<file path="config.mk">
export PLATFORM = ihp-sg13g2
export DESIGN_NAME = segment_scroll_ctrl_flat
export DESIGN_NICKNAME = d
export VERILOG_FILES = /design/src/rtl/segment_scroll_ctrl_if.sv /design/src/rtl/segment_scroll_ctrl.sv /design/src/flat_wrapper.sv
export SDC_FILE = /design/constraint.sdc
export NUM_CORES = 1
export LEC_CHECK = 0
export ABC_AREA = 1
export ABC_CLOCK_PERIOD_IN_PS = 1550
export BUFFER_PORTS_ARGS = -buffer_cell sg13g2_buf_2
export CORE_MARGIN = 24
export CORE_UTILIZATION = 37
export CTS_BUF_LIST = sg13g2_buf_8
export CTS_CLUSTER_SIZE = 7
export DETAILED_ROUTE_END_ITERATION = 10
export PLACE_DENSITY_LB_ADDON = 0.25
export SLEW_MARGIN = 10
export SYNTH_ARGS = -nofsm -noshare
export SYNTH_HDL_FRONTEND = slang
export SYNTH_SLANG_ARGS = --single-unit
</file>
<file path="constraint.sdc">
create_clock -name i_Clk -period 1.55 [get_ports i_Clk]
set_clock_uncertainty 0.2 [all_clocks]
set_input_delay 0.155 -clock i_Clk [delete_from_list [all_inputs] [get_ports i_Clk]]
set_output_delay 0.155 -clock i_Clk [all_outputs]
set_load 0.03 [all_outputs]
</file>
<file path="src/rtl/segment_scroll_ctrl_if.sv">
// Control, write-port and display signals of segment_scroll_ctrl.
// The master side drives the pulses and the buffer writes; the slave side is the controller.
interface segment_scroll_ctrl_if #(
  parameter int MSG_LEN = 8
);
  localparam int AW = $clog2(MSG_LEN);

  logic          i_Start;
  logic          i_Stop;
  logic          i_Pause_Toggle;
  logic          i_Step;
  logic [AW:0]   i_Len;
  logic          i_Wr_En;
  logic [AW-1:0] i_Wr_Addr;
  logic [7:0]    i_Wr_Char;
  logic [7:0]    o_Char_Left;
  logic [7:0]    o_Char_Right;
  logic          o_Busy;
  logic          o_Wrap;

  modport master (
    output i_Start, i_Stop, i_Pause_Toggle, i_Step, i_Len,
           i_Wr_En, i_Wr_Addr, i_Wr_Char,
    input  o_Char_Left, o_Char_Right, o_Busy, o_Wrap
  );

  modport slave (
    input  i_Start, i_Stop, i_Pause_Toggle, i_Step, i_Len,
           i_Wr_En, i_Wr_Addr, i_Wr_Char,
    output o_Char_Left, o_Char_Right, o_Busy, o_Wrap
  );
endinterface

</file>
<file path="src/rtl/segment_scroll_ctrl.sv">
// Scrolls a buffered ASCII message across two seven-segment digits.
// Optional SCROLL_BLANK_GAP_EN adds a virtual blank after the message before it wraps.
//
//   state    | meaning
//   ST_IDLE  | outputs blank, buffer writable, waiting for start
//   ST_RUN   | tick counter running, auto-advance at terminal count
//   ST_PAUSE | counter frozen, manual step pulses advance the window
module segment_scroll_ctrl #(
  parameter int CLKS_PER_STEP = 25000000,
  parameter int MSG_LEN       = 8
) (
  input logic                 i_Clk,
  input logic                 i_Rst,
  segment_scroll_ctrl_if.slave bus
);
  localparam int AW = $clog2(MSG_LEN);
  localparam int LW = AW + 1;
  localparam int PW = AW + 2;
  localparam int CW = $clog2(CLKS_PER_STEP);
  localparam logic [CW-1:0] TC    = CW'(CLKS_PER_STEP - 1);
  localparam logic [7:0]    BLANK = 8'h20;

  typedef enum logic [1:0] {ST_IDLE, ST_RUN, ST_PAUSE} state_t;

  state_t        r_state, w_next;
  logic [CW-1:0] r_cnt;
  logic [PW-1:0] r_p;
  logic [LW-1:0] r_len;
  logic [7:0]    r_buf [MSG_LEN];
  logic [7:0]    r_left, r_right;
  logic          r_wrap;

  logic          w_start, w_advance, w_cnt_inc, w_cnt_clr;
  logic [LW-1:0] w_len_sample;
  logic [PW-1:0] w_len_eff, w_p_adv;
  logic          w_last;
  logic [7:0]    w_char_l, w_char_r;

  always_ff @(posedge i_Clk) begin
    if (i_Rst) r_state <= ST_IDLE;
    else       r_state <= w_next;
  end

  // Pulse priority: stop, start (idle), pause toggle, step (pause), tick (run).
  always_comb begin
    w_next    = r_state;
    w_start   = 1'b0;
    w_advance = 1'b0;
    w_cnt_inc = 1'b0;
    w_cnt_clr = 1'b0;
    if (bus.i_Stop) begin
      w_next    = ST_IDLE;
      w_cnt_clr = 1'b1;
    end else begin
      case (r_state)
        ST_IDLE: begin
          if (bus.i_Start) begin
            w_next    = ST_RUN;
            w_start   = 1'b1;
            w_cnt_clr = 1'b1;
          end
        end
        ST_RUN: begin
          if (bus.i_Pause_Toggle) begin
            w_next = ST_PAUSE;
          end else if (r_cnt == TC) begin
            w_advance = 1'b1;
            w_cnt_clr = 1'b1;
          end else begin
            w_cnt_inc = 1'b1;
          end
        end
        ST_PAUSE: begin
          if (bus.i_Pause_Toggle) w_next = ST_RUN;
          else if (bus.i_Step)    w_advance = 1'b1;
        end
        default: w_next = ST_IDLE;
      endcase
    end
  end

  always_comb begin
    if (bus.i_Len == '0)                 w_len_sample = LW'(1);
    else if (bus.i_Len > LW'(MSG_LEN))   w_len_sample = LW'(MSG_LEN);
    else                                 w_len_sample = bus.i_Len;
  end

`ifdef SCROLL_BLANK_GAP_EN
  assign w_len_eff = PW'(r_len) + PW'(1);
`else
  assign w_len_eff = PW'(r_len);
`endif

  assign w_last  = (r_p == (w_len_eff - PW'(1)));
  assign w_p_adv = w_last ? '0 : (r_p + PW'(1));

  // Index L only exists as the virtual blank of the gap build.
  assign w_char_l = (r_p >= PW'(r_len))     ? BLANK : r_buf[r_p[AW-1:0]];
  assign w_char_r = (w_p_adv >= PW'(r_len)) ? BLANK : r_buf[w_p_adv[AW-1:0]];

  always_ff @(posedge i_Clk) begin
    if (i_Rst) begin
      r_cnt   <= '0;
      r_p     <= '0;
      r_len   <= LW'(1);
      r_wrap  <= 1'b0;
      r_left  <= BLANK;
      r_right <= BLANK;
      for (int i = 0; i < MSG_LEN; i++) r_buf[i] <= BLANK;
    end else begin
      r_wrap <= 1'b0;
      if (bus.i_Wr_En && (r_state == ST_IDLE)) r_buf[bus.i_Wr_Addr] <= bus.i_Wr_Char;

      if (w_cnt_clr)      r_cnt <= '0;
      else if (w_cnt_inc) r_cnt <= r_cnt + CW'(1);

      if (w_start) begin
        r_p   <= '0;
        r_len <= w_len_sample;
      end else if (w_advance) begin
        r_p    <= w_p_adv;
        r_wrap <= w_last;
      end

      r_left  <= (r_state == ST_IDLE) ? BLANK : w_char_l;
      r_right <= (r_state == ST_IDLE) ? BLANK : w_char_r;
    end
  end

  assign bus.o_Char_Left  = r_left;
  assign bus.o_Char_Right = r_right;
  assign bus.o_Busy       = (r_state != ST_IDLE);
  assign bus.o_Wrap       = r_wrap;
endmodule

</file>
<file path="src/flat_wrapper.sv">
// flat-port wrapper written by rule: the top's interface ports become plain ports
module segment_scroll_ctrl_flat 
#(
  parameter int CLKS_PER_STEP = 25000000,
  parameter int MSG_LEN       = 8
)
  (i_Clk, i_Rst, bus_i_Start, bus_i_Stop, bus_i_Pause_Toggle, bus_i_Step, bus_i_Len, bus_i_Wr_En, bus_i_Wr_Addr, bus_i_Wr_Char, bus_o_Char_Left, bus_o_Char_Right, bus_o_Busy, bus_o_Wrap);
  segment_scroll_ctrl_if #(.MSG_LEN(MSG_LEN)) bus_i ();
  input logic i_Clk;
  input logic i_Rst;
  input wire logic [$bits(bus_i.i_Start)-1:0] bus_i_Start;
  input wire logic [$bits(bus_i.i_Stop)-1:0] bus_i_Stop;
  input wire logic [$bits(bus_i.i_Pause_Toggle)-1:0] bus_i_Pause_Toggle;
  input wire logic [$bits(bus_i.i_Step)-1:0] bus_i_Step;
  input wire logic [$bits(bus_i.i_Len)-1:0] bus_i_Len;
  input wire logic [$bits(bus_i.i_Wr_En)-1:0] bus_i_Wr_En;
  input wire logic [$bits(bus_i.i_Wr_Addr)-1:0] bus_i_Wr_Addr;
  input wire logic [$bits(bus_i.i_Wr_Char)-1:0] bus_i_Wr_Char;
  output wire logic [$bits(bus_i.o_Char_Left)-1:0] bus_o_Char_Left;
  output wire logic [$bits(bus_i.o_Char_Right)-1:0] bus_o_Char_Right;
  output wire logic [$bits(bus_i.o_Busy)-1:0] bus_o_Busy;
  output wire logic [$bits(bus_i.o_Wrap)-1:0] bus_o_Wrap;
  assign bus_i.i_Start = bus_i_Start;
  assign bus_i.i_Stop = bus_i_Stop;
  assign bus_i.i_Pause_Toggle = bus_i_Pause_Toggle;
  assign bus_i.i_Step = bus_i_Step;
  assign bus_i.i_Len = bus_i_Len;
  assign bus_i.i_Wr_En = bus_i_Wr_En;
  assign bus_i.i_Wr_Addr = bus_i_Wr_Addr;
  assign bus_i.i_Wr_Char = bus_i_Wr_Char;
  assign bus_o_Char_Left = bus_i.o_Char_Left;
  assign bus_o_Char_Right = bus_i.o_Char_Right;
  assign bus_o_Busy = bus_i.o_Busy;
  assign bus_o_Wrap = bus_i.o_Wrap;
  segment_scroll_ctrl #(.CLKS_PER_STEP(CLKS_PER_STEP), .MSG_LEN(MSG_LEN)) u_core (.i_Clk(i_Clk), .i_Rst(i_Rst), .bus(bus_i));
endmodule
</file>
<file path="ihp-sg13g2_excerpts/config.mk">
# Some lines of ihp-sg13g2/config.mk
# The design's config.mk overrides what is set with ?=.
export DONT_USE_CELLS += \
sg13g2_lgcp_1 \
sg13g2_sighold \
sg13g2_slgcp_1 \
sg13g2_dfrbp_2
export MIN_ROUTING_LAYER    ?= Metal2
export MAX_ROUTING_LAYER    ?= Metal5
</file>
<file path="ihp-sg13g2_excerpts/tech.lef">
# Some lines of ihp-sg13g2/lef/sg13g2_tech.lef
LAYER Metal2
  TYPE ROUTING ;
  DIRECTION VERTICAL ;
  PITCH 0.48 ;
  WIDTH 0.20 ;
END Metal2
LAYER Metal3
  TYPE ROUTING ;
  DIRECTION HORIZONTAL ;
  PITCH 0.42 ;
  WIDTH 0.20 ;
END Metal3
LAYER Metal4
  TYPE ROUTING ;
  DIRECTION VERTICAL ;
  PITCH 0.48 ;
  WIDTH 0.20 ;
END Metal4
LAYER Metal5
  TYPE ROUTING ;
  DIRECTION HORIZONTAL ;
  PITCH 0.42 ;
  WIDTH 0.20 ;
END Metal5
# Some lines of ihp-sg13g2/lef/sg13g2_stdcell.lef
SITE CoreSite
  CLASS CORE ;
  SIZE 0.48 BY 3.78 ;
END CoreSite
</file>
<file path="ihp-sg13g2_excerpts/setRC.tcl">
# Some lines of ihp-sg13g2/setRC.tcl
# kohm/um and pF/um, for estimates until the routed wires are extracted.
set_layer_rc -layer Metal2 -resistance 2.53519E-03 -capacitance 1.69121E-04
set_layer_rc -layer Metal3 -resistance 1.54329E-03 -capacitance 1.82832E-04
set_layer_rc -layer Metal4 -resistance 6.31424E-04 -capacitance 1.66454E-04
set_layer_rc -layer Metal5 -resistance 6.84051E-04 -capacitance 8.57431E-05
set_wire_rc -signal -resistance 2.07259E-03 -capacitance 1.73072E-04
set_wire_rc -clock -resistance 2.48603E-03 -capacitance 1.44812E-04
</file>
<file path="ihp-sg13g2_excerpts/cells.lib">
/* An excerpt, not the whole library; the values are those that the flow read. It holds, for a
   selection of cell families, the type with the most instances after synthesis (run 1). Some cells
   of the worst setup path after synthesis (run 1) are included. Delay tables are given for some
   arcs of that path. Further tables are examples, with their first few index points only. Other
   cells, attributes and tables are omitted. */
/* ihp-sg13g2/lib/sg13g2_stdcell_typ_1p20V_25C.lib */
library (sg13g2_stdcell_typ_1p20V_25C) {
  delay_model : table_lookup;
  capacitive_load_unit (1,pf);
  leakage_power_unit : "1pW";
  time_unit : "1ns";
  voltage_unit : "1V";
  nom_temperature : 25;
  nom_voltage : 1.2;
  operating_conditions (sg13g2_stdcell_typ_1p20V_25C) {
    process : 1;
    temperature : 25;
    voltage : 1.2;
  }
  lu_table_template (TIMING_DELAY_7x7ds1) {
    variable_1 : input_net_transition;
    variable_2 : total_output_net_capacitance;
  }
  power_lut_template (passive_POWER_7x1ds1) {
    variable_1 : input_transition_time;
  }
  cell (sg13g2_dfrbpq_1) {
    area : 48.9888;
    cell_leakage_power : 510.516;
    pin (Q) {
      direction : "output";
      function : "IQ";
    }
    pin (CLK) {
      direction : "input";
      capacitance : 0.00276968;
      internal_power () {
        rise_power (passive_POWER_7x1ds1) {
          index_1 ("0.0186, 0.0966, 0.174");
          values ( \
            "0.0110468, 0.0106605, 0.0106869" \
          );
        }
      }
    }
    pin (D) {
      direction : "input";
      capacitance : 0.00141962;
    }
    pin (RESET_B) {
      direction : "input";
      capacitance : 0.00508666;
    }
    ff (IQ,IQN) {
      clear : "RESET_B'";
      clocked_on : "CLK";
      next_state : "D";
    }
  }
  cell (sg13g2_nand2_1) {
    area : 7.2576;
    cell_leakage_power : 81.2456;
    pin (Y) {
      direction : "output";
      function : "!(A*B)";
      timing () {
        related_pin : "A";
        timing_sense : negative_unate;
        timing_type : combinational;
        cell_rise (TIMING_DELAY_7x7ds1) {
          index_1 ("0.0186, 0.0966, 0.174, 0.3294, 0.6408, 1.263, 2.5074");
          index_2 ("0.001, 0.0234, 0.039, 0.0648, 0.108, 0.18, 0.3");
          values ( \
            "0.022718, 0.0868603, 0.130096, 0.20142, 0.320847, 0.520133, 0.85146", \
            "0.0437056, 0.129513, 0.174291, 0.246105, 0.365471, 0.565524, 0.89649", \
            "0.0541793, 0.163308, 0.213434, 0.287968, 0.407899, 0.606988, 0.938816", \
            "0.0673349, 0.215685, 0.278617, 0.36541, 0.493274, 0.695091, 1.0268", \
            "0.0822709, 0.29173, 0.37664, 0.49014, 0.644312, 0.865312, 1.20561", \
            "0.0964593, 0.388683, 0.511224, 0.665425, 0.871485, 1.1448, 1.53076", \
            "0.10454, 0.507495, 0.681373, 0.905076, 1.19194, 1.56387, 2.05647" \
          );
        }
      }
    }
    pin (A) {
      direction : "input";
      capacitance : 0.00288593;
    }
    pin (B) {
      direction : "input";
      capacitance : 0.00297812;
    }
  }
  cell (sg13g2_nor2b_2) {
    area : 12.7008;
    pin (Y) {
      direction : "output";
      function : "!(A+!B_N)";
      timing () {
        related_pin : "A";
        timing_sense : negative_unate;
        timing_type : combinational;
        cell_rise (TIMING_DELAY_7x7ds1) {
          index_1 ("0.0186, 0.0966, 0.174, 0.3294, 0.6408, 1.263, 2.5074");
          index_2 ("0.001, 0.0468, 0.078, 0.1296, 0.216, 0.36, 0.6");
          values ( \
            "0.0307219, 0.166918, 0.257092, 0.405377, 0.653767, 1.06762, 1.75655", \
            "0.0513053, 0.202243, 0.292557, 0.441398, 0.690123, 1.10406, 1.79484", \
            "0.0617032, 0.235822, 0.327424, 0.476224, 0.724669, 1.13937, 1.82792", \
            "0.0761514, 0.293664, 0.394833, 0.548381, 0.797729, 1.21153, 1.90119", \
            "0.0947806, 0.380969, 0.505954, 0.681406, 0.944173, 1.36145, 2.05083", \
            "0.118572, 0.500238, 0.662401, 0.883606, 1.19224, 1.64553, 2.34493", \
            "0.148311, 0.654464, 0.874507, 1.16672, 1.56439, 2.11179, 2.89584" \
          );
        }
      }
    }
    pin (A) {
      direction : "input";
      capacitance : 0.00567165;
    }
    pin (B_N) {
      direction : "input";
      capacitance : 0.00268047;
    }
  }
  cell (sg13g2_o21ai_1) {
    area : 9.072;
    cell_leakage_power : 126.64;
    pin (Y) {
      direction : "output";
      function : "!((A1+A2)*B1)";
    }
    pin (A1) {
      direction : "input";
      capacitance : 0.00337155;
    }
    pin (A2) {
      direction : "input";
      capacitance : 0.0033406;
    }
    pin (B1) {
      direction : "input";
      capacitance : 0.00320963;
    }
  }
}
</file>
# Use of the excerpt's cells after synthesis (run 1)
[synth_cell_usage]
columns = ["cell_type", "count", "total_area_um2"]
rows = [
  ["nand2_1", 134, 972.5],
  ["o21ai_1", 123, 1115.9],
  ["dfrbpq_1", 117, 5731.7],
  ["nor2b_2", 3, 38.1],
  ["types not in the excerpt (29)", 408, 3582.8],
  ["all cells", 785, 11441.0],
]

# Worst setup path after synthesis (run 1), arc by arc
# OpenSTA, ideal clock, no wires.
[synth_launch]
path_kind = "reg-to-reg"
launch_clock_arrival_ns = 0.0000
[synth_arcs]
columns = ["cell_type", "arc", "edges", "in_slew_ns", "load_cap_pF", "cell_delay_ns", "out_arrival_ns"]
rows = [
  ["dfrbpq_1", "CLK to Q", "rise to fall", 0.0000, 0.0084, 0.1635, 0.1635],
  ["buf_8", "A to X", "fall to fall", 0.0358, 0.0396, 0.0849, 0.2483],
  ["inv_8", "A to Y", "fall to rise", 0.0308, 0.0245, 0.0277, 0.2760],
  ["nand2_1", "A to Y", "rise to fall", 0.0223, 0.0084, 0.0624, 0.3384],
  ["nand2_2", "A to Y", "fall to rise", 0.0612, 0.0089, 0.0442, 0.3826],
  ["nand2b_2", "B to Y", "rise to fall", 0.0400, 0.0030, 0.0378, 0.4204],
  ["a22oi_1", "B2 to Y", "fall to rise", 0.0264, 0.0057, 0.0795, 0.4999],
  ["nand2_2", "A to Y", "rise to fall", 0.0911, 0.0085, 0.0667, 0.5666],
  ["nor2_2", "B to Y", "fall to rise", 0.0500, 0.0203, 0.1029, 0.6695],
  ["nor2b_2", "A to Y", "rise to fall", 0.1038, 0.0084, 0.0541, 0.7236],
  ["buf_8", "A to X", "fall to fall", 0.0364, 0.0409, 0.0856, 0.8092],
  ["inv_8", "A to Y", "fall to rise", 0.0313, 0.0267, 0.0286, 0.8378],
  ["nor2_1", "B to Y", "rise to fall", 0.0235, 0.0028, 0.0276, 0.8654],
  ["a21oi_1", "B1 to Y", "fall to rise", 0.0279, 0.0031, 0.0601, 0.9255],
  ["nand2_1", "B to Y", "rise to fall", 0.0549, 0.0028, 0.0546, 0.9802],
  ["nand2_1", "A to Y", "fall to rise", 0.0383, 0.0057, 0.0426, 1.0228],
  ["nand2b_2", "B to Y", "rise to fall", 0.0424, 0.0036, 0.0399, 1.0627],
  ["buf_4", "A to X", "fall to fall", 0.0284, 0.0252, 0.0840, 1.1467],
  ["nor2b_2", "A to Y", "fall to rise", 0.0343, 0.0057, 0.0491, 1.1958],
  ["nand2_2", "A to Y", "rise to fall", 0.0442, 0.0014, 0.0356, 1.2314],
]
[synth_path_end]
arrival_ns = 1.2314
required_time_ns = 1.2314
setup_slack_ns = 0.0000

==> results of run 1 <==
state kept, by name, summed over array words and instances, names as in the netlist:
signal,flops
u_core.r_len,4
u_core.r_cnt,25
u_core.r_state,2
u_core.bus.o_Char_Right,8
u_core.r_buf,64
u_core.r_p,5
u_core.bus.o_Char_Left,8
u_core.bus.o_Wrap,1
critical path, cell delays in order, from the launching register on:
cell and delay [ns]:
dfrbpq_1 0.20, inv_2 0.05, nand2_2 0.06, nand2_2 0.05, nand2b_2 0.04, a22oi_1 0.10
nand2_2 0.07, nor2_2 0.11, buf_1 0.12, nor3_2 0.07, o21ai_1 0.11, nand2_2 0.06
nand2_2 0.04, nand2b_2 0.05, buf_4 0.10, a21oi_1 0.06
logic make-up (layout without fill, tap and decap cells):
kind of cell    after synthesis  count (layout)  synth area share [%]
other cells                   1             117                0.0634
simple gates                292             292                  21.0
flops                       117             117                  50.1
xor+xnor                      7               7                 0.888
buf+inv                     130             379                  8.45
mux                           1               1                 0.159
compound gates              237             237                  19.3
final cells by class:
cell class	instances	area share, %
Inverter	102	4.11
Clock buffer	49	7.46
Timing Repair Buffer	217	13.2
Tie cell	117	5.48
Multi-Input combinational cell	537	32.2
Sequential cell	117	37.1
Clock inverter	11	0.386
layer usage:
layer | up-vias | routed length (µm) | GRT usage (%)
Metal5 | - | 0 | 0
Metal4 | 0 | 713 | 0
Metal3 | 125 | 11400 | 11.2
Metal2 | 2705 | 12800 | 15.9
Metal1 | 3286 | - | -
power groups by stage:
stage	registers (mW)	clock network [mW]	logic (mW)
global placement	4.16	0	0.375
global route	4.13	3.63	0.484
CTS	4.13	3.47	0.405
finish	4.13	3.43	0.434
detailed placement	4.16	0	0.376
floorplan	4.15	0	0.231
cells in the final DEF, fill, tap and decap left out, types with 2 or more instances in the layout:
| master | synthesis | routed |
|---|---|---|
| a22oi_1 | 17 | 17 |
| inv_1 | 92 | 98 |
| and2_1 | 3 | 3 |
| nor3_1 | 22 | 15 |
| buf_2 | 2 | 61 |
| buf_4 | 8 | 8 |
| nor2b_2 | 3 | 9 |
| a21oi_1 | 89 | 82 |
| tiehi | 1 | 117 |
| nand4_1 | 2 | 2 |
| nor3_2 | 6 | 13 |
| nor2_1 | 63 | 43 |
| inv_8 | 4 | 4 |
| inv_4 | 1 | 3 |
| a21o_1 | 8 | 8 |
| nand2b_1 | 7 | 6 |
| a21oi_2 | 0 | 7 |
| nand2b_2 | 3 | 4 |
| nand3_1 | 17 | 17 |
| buf_1 | 13 | 123 |
| nand2_2 | 10 | 26 |
| inv_2 | 5 | 8 |
| dfrbpq_2 | 0 | 11 |
| dlygate4sd3_1 | 0 | 14 |
| nor2_2 | 6 | 26 |
| o21ai_1 | 123 | 123 |
| buf_8 | 5 | 60 |
| dfrbpq_1 | 117 | 106 |
| nand2_1 | 134 | 118 |
| nor2b_1 | 12 | 6 |
| xnor2_1 | 6 | 6 |
worst min-delay path by stage:
stage | start | endpoint | slack [ns] | depth (start not counted)
2_1_floorplan | bus_i_Len[1] | u_core.r_len[1] | 0.06 | 2
3_3_place_gp | u_core.r_buf[3][0] | u_core.r_buf[3][0] | 0.08 | 2
3_5_place_dp | u_core.r_buf[4][0] | u_core.r_buf[4][0] | 0.08 | 2
4_1_cts | bus_i_Wr_Char[1] | u_core.r_buf[5][1] | 0.003 | 3
5_1_grt | bus_i_Wr_Char[1] | u_core.r_buf[1][1] | 0.009 | 3
6_report | bus_i_Wr_Char[1] | u_core.r_buf[5][1] | 0.002 | 3
through the flow:
stage	instances	total power, mW	util [%]	setup TNS [ns]
2_1_floorplan	901	4.38	-	0
3_3_place_gp	1055	4.53	45.2	-1.10
3_5_place_dp	1055	4.53	45.2	-1.48
4_1_cts	1139	8.00	50.6	-0.530
5_1_grt	1150	8.24	51.9	-4.62
6_report	1150	7.99	51.9	-0.659
what timing repair did:
item | in CTS | in global routing
hold endpoints to repair | 12 | 0
hold buffers | 14 | 0
endpoints found under the setup margin | 32 | 63
resized for setup | 30 | 62
pin swaps | 8 | 25
setup buffers | 10 | 14
gates cloned | 0 | 0
==> results.sh, run 1 <==
export IMPL_antenna_left=0
export IMPL_rrSetupSlack_ns=-0.08
export IMPL_cp_end_kind="flip-flop"
export IMPL_dieArea_mm2=0.0501
export IMPL_worst_pin_slew_ns=0.366
export IMPL_worstSetupEndpoint="u_core.bus.o_Char_Right[0]"
export IMPL_worstSetupPathType="flip-flop to flip-flop"
export IMPL_violations="fanout limit, setup timing"
export IMPL_place_gp_congestion=0.501
export IMPL_final_nets=1163
export IMPL_vias=6116
export IMPL_core_area_mm2=0.0299
export IMPL_die_w_um=224
export IMPL_num_tap_cells=0
export IMPL_vias_per_cell=5.32
export IMPL_required_ns=1.53
export IMPL_dpl_hpwl_mm=18.9
export IMPL_synth_cell_types=33
export IMPL_antenna_found_initial=0
export IMPL_syn_inst=785
export IMPL_grtUsageTotal_pct=6.66
export IMPL_postSynthAreaPerCell_um2=14.6
export IMPL_yosysMostFrequentCell="nand2_1"
export IMPL_synthTopCellsByCount="134 x nand2_1, 123 x o21ai_1, 117 x dfrbpq_1"
export IMPL_grt_max_degree=17
export IMPL_min_path_type="input pin to flip-flop"
export IMPL_powerDensity_mw_per_mm2=515
export IMPL_placed_cell_area_mm2=0.0135
export IMPL_drt_total_wl_mm=24.9
export IMPL_final_cell_area_mm2=0.0155
export IMPL_timing_fmax_ghz=0.613
export IMPL_rows=45
export IMPL_post_route_period_util_pct=105
export IMPL_ir_drop_mv=11.9
export IMPL_p_int_mw=6.61
export IMPL_status="complete, but fails checks"
export IMPL_start_util_pct=38.3
export IMPL_final_min_clock_period_ns=1.63
export IMPL_first_iter_violations=302
export IMPL_portBuffers=39
export IMPL_r2r_end="u_core.bus.o_Char_Right[0]"
export IMPL_crit_fanout=7
export IMPL_yosysWarnings=1
export IMPL_nFillCells=1801
export IMPL_rsz0062_at_grt="yes"
export IMPL_grt_pass1_wl_mm=39.2
export IMPL_r2r_start="u_core.r_len[1]"
export IMPL_htreeDepth=5
export IMPL_synthTopCellsByArea="dfrbpq_1 50%, o21ai_1 9.8%, nand2_1 8.5%"
export IMPL_drive_gt1_share_pct=21.0
export IMPL_relSlewSlack_pct=85.4
export IMPL_wl_per_cell_um=21.7
export IMPL_switching_power_mw=1.38
export IMPL_setup_worst_path_start_class="flip-flop"
export IMPL_combPwrFrac_pct=5.4
export IMPL_cts_tree="built"
export IMPL_netlist_area_mm2=0.0114
export IMPL_synth_top_area_cell="dfrbpq_1"
export IMPL_drv_slew=0
export IMPL_synth_seq_area_share_pct=50.1
export IMPL_clock_path_buffers=3
export IMPL_clk_latency_ns=0.30
export IMPL_synthFlopType="dfrbpq_1"
export IMPL_ff2ff_path_depth=15
export IMPL_drc=0
export IMPL_cp_startpoint="u_core.r_len[1]"
export IMPL_drv_cap=0
export IMPL_finalSetupViolCount=12
export IMPL_fin_ws_ns=-0.0822
export IMPL_multi_input_area_mm2=0.00499
export IMPL_cp_data_arrival_time_ns=1.61
export IMPL_n_antenna_cell=0
export IMPL_synth_seq_cells=117
export IMPL_seq_power_share_pct=51.7
export IMPL_pre_cts_ws_ns=-0.133
export IMPL_numClockSinks=117
export IMPL_hold_viol_final=0
export IMPL_drt_pass1_iterations=4
export IMPL_grt_overflow=0
export IMPL_ioPinCount=40
export IMPL_cts_buffers=49
export IMPL_die_y_um=224
export IMPL_drv_fanout=1
export IMPL_area_delta_synth_final_pct=35.4
export IMPL_swShare_pct=17.2
export IMPL_p_leak_nw=970
export IMPL_grt_pass1_vias=6276
export IMPL_power_frac_clock_pct=42.9
export IMPL_path_clk_slew_ns=0.02
export IMPL_root_buffer="buf_8"
export IMPL_holdWs_ns=0.00191
export IMPL_yosys_area_top_type_share_pct=50.1
export IMPL_seq_area_mm2=0.00575
(Power assumes the default switching activity.)
==> run 2, diff against run 1 <==
--- a/config.mk
+++ b/config.mk
@@ -8,7 +8,7 @@
 export ABC_AREA = 1
 export ABC_CLOCK_PERIOD_IN_PS = 1550
 export BUFFER_PORTS_ARGS = -buffer_cell sg13g2_buf_2
-export CORE_MARGIN = 24
+export CORE_MARGIN = 35
 export CORE_UTILIZATION = 37
 export CTS_BUF_LIST = sg13g2_buf_8
 export CTS_CLUSTER_SIZE = 7
==> run 2 against run 1 <==
The run still ends with fanout limit, setup timing unresolved. Clock power hardly changed. Critical path depth is the same. Via count down 1.6%. Die area rose by 21%. Non-clock buffer count is 18 lower. Critical endpoint is now u_core.bus.o_Char_Right[4].
==> results.sh, run 2 (same netlist as run 1, synthesis figures left out) <==
export IMPL_root_buffer="buf_8"
export IMPL_dieArea_mm2=0.0604
export IMPL_worst_pin_slew_ns=0.382
export IMPL_start_util_pct=38.3
export IMPL_drv_cap=0
export IMPL_grt_max_degree=17
export IMPL_antenna_found_initial=0
export IMPL_reg_largest_list="u_core.r_buf: 64 flops, u_core.r_cnt: 25 flops"
export IMPL_relSlewSlack_pct=84.8
export IMPL_place_gp_congestion=0.502
export IMPL_finalNonFillerCells=1132
export IMPL_hold_viol_final=0
export IMPL_drt_pass1_iterations=4
export IMPL_setup_worst_path_start_class="flip-flop"
export IMPL_cpMaxStageDelayCell="dfrbpq_2"
export IMPL_cp_startpoint="u_core.r_len[1]"
export IMPL_vias_per_cell=5.32
export IMPL_violations="fanout limit, setup timing"
export IMPL_timing_fmax_ghz=0.618
export IMPL_first_iter_violations=262
export IMPL_seq_area_mm2=0.00575
export IMPL_cts_tree="built"
export IMPL_hp_start="bus_i_Wr_Char[2]"
export IMPL_dr_wl_metal4_um=899
export IMPL_cp_slowest_stage_delay_ns=0.19
export IMPL_regMostFlops="u_core.r_buf"
export IMPL_switching_power_mw=1.38
export IMPL_die_y_um=246
export IMPL_cp_end_kind="flip-flop"
export IMPL_die_w_um=246
export IMPL_r2r_start="u_core.r_len[1]"
export IMPL_ioPinCount=40
export IMPL_htreeDepth=5
export IMPL_final_min_clock_period_ns=1.62
export IMPL_crit_top_cell="nand2_2"
export IMPL_layout_common_cells="123 x o21ai_1, 120 x nand2_1, 117 x tiehi"
export IMPL_power_frac_clock_pct=42.8
export IMPL_drive_gt1_share_pct=22.8
export IMPL_grtUsageTotal_pct=5.50
export IMPL_antenna_left=0
export IMPL_required_ns=1.53
export IMPL_fin_ws_ns=-0.0688
export IMPL_multi_input_area_mm2=0.00505
export IMPL_ir_drop_mv=11.9
export IMPL_vias=6018
export IMPL_metal3_length_mm=11.8
export IMPL_crit_chain="buf_1 -> nand2_2 -> nand2_2 -> nand2b_2 -> a22oi_1 -> nand2_2 -> nor2_2 -> nor2b_2 -> buf_8 -> buf_2 -> a21oi_1 -> o21ai_1 -> o21ai_1 -> nand2_1 -> a21oi_2"
export IMPL_numClockSinks=117
export IMPL_worstSetupPathType="flip-flop to flip-flop"
export IMPL_metal2Wirelength_mm=12.7
export IMPL_powerDensity_mw_per_mm2=515
export IMPL_p_leak_nw=972
export IMPL_path_clk_slew_ns=0.02
export IMPL_cts_buffers=49
export IMPL_seq_power_share_pct=51.5
export IMPL_grt_pass1_wl_mm=38.9
export IMPL_min_path_type="input pin to flip-flop"
export IMPL_rsz0062_at_grt="yes"
export IMPL_dpl_hpwl_mm=19.4
export IMPL_n_antenna_cell=0
export IMPL_nFillCells=1784
export IMPL_p_int_mw=6.63
export IMPL_dp_cells=1040
export IMPL_grt_overflow=0
export IMPL_drc=0
export IMPL_rows=45
export IMPL_crit_fanout=7
export IMPL_placed_cell_area_mm2=0.0135
export IMPL_finalSetupViolCount=11
export IMPL_combPwrFrac_pct=5.7
export IMPL_clock_path_buffers=3
export IMPL_clk_latency_ns=0.30
export IMPL_area_delta_synth_final_pct=36.0
export IMPL_final_cell_area_mm2=0.0156
export IMPL_status="complete, but fails checks"
export IMPL_post_route_period_util_pct=104
export IMPL_swShare_pct=17.3
export IMPL_largest_reg_flops=64
export IMPL_grt_pass1_vias=6106
export IMPL_final_nets=1145
export IMPL_layout_commonest_cell="o21ai_1"
export IMPL_cp_data_arrival_time_ns=1.60
export IMPL_drv_fanout=1
export IMPL_drt_total_wl_mm=25.4
export IMPL_core_area_mm2=0.0299
export IMPL_drv_slew=0
export IMPL_wl_per_cell_um=22.4
export IMPL_portBuffers=39
export IMPL_num_tap_cells=0
run 2: power groups by stage:
stage	Combinational (mW)	Sequential [mW]	Clock (mW)
after detailed placement	0.405	4.16	0
final	0.461	4.13	3.43
after global routing	0.510	4.13	3.63
after global placement	0.403	4.16	0
after floorplan	0.231	4.15	0
after CTS	0.441	4.13	3.46
run 2: repair_timing:
| item | CTS | global route |
|---|---|---|
| pin swaps | 14 | 28 |
| gates resized for setup | 25 | 90 |
| setup buffers | 9 | 16 |
| hold buffers | 14 | 0 |
| setup endpoints to repair | 36 | 53 |
| hold endpoints to repair | 15 | 0 |
run 2: final timing paths:
kind,endpoint,slack (ns),cells past startpoint
worst max-delay path,u_core.bus.o_Char_Right[4],-0.07,15
worst max register to register,u_core.bus.o_Char_Right[4],-0.07,15
worst min-delay path,u_core.r_buf[5][2],0.01,3
worst min register to register,u_core.r_buf[4][3],0.09,2
run 2: cell type report:
type | instances | area share [%]
timing repair buffer | 199 | 13.1
clock inverter | 11 | 0.385
inverter | 102 | 4.17
multi-input combinational | 537 | 32.4
sequential | 117 | 37.0
tie | 117 | 5.46
clock buffer | 49 | 7.43
run 2: metrics by stage:
step	hold WS [ns]	power (mW)	utilization (%)	TNS, ns	setup WS [ns]
final	0.0145	8.02	52.1	-0.516	-0.0688
after global routing	0.0197	8.27	52.1	-3.06	-0.210
after CTS	0.00674	8.03	50.4	-0.880	-0.0810
after detailed placement	0.0838	4.56	45.1	-1.18	-0.118
after global placement	0.0780	4.56	45.1	-0.955	-0.0827
after floorplan	0.0581	4.38	-	0	0.00712
run 2: per-layer routing:
layer	vias up	GRT usage, %	share of wire (%)
Metal5	-	0	0.11
Metal1	3256	-	-
Metal2	2635	12.8	50
Metal4	8	0.0420	3.5
Metal3	119	9.51	46
run 2: worst max-delay path: cells and delay by family (launching register included):
| kind | cells | cell delay (ns) |
|---|---|---|
| and+or+nand+nor | 7 | 0.46 |
| buffers and inverters | 3 | 0.29 |
| DFF | 1 | 0.19 |
| AOI/OAI and AO/OA | 5 | 0.36 |
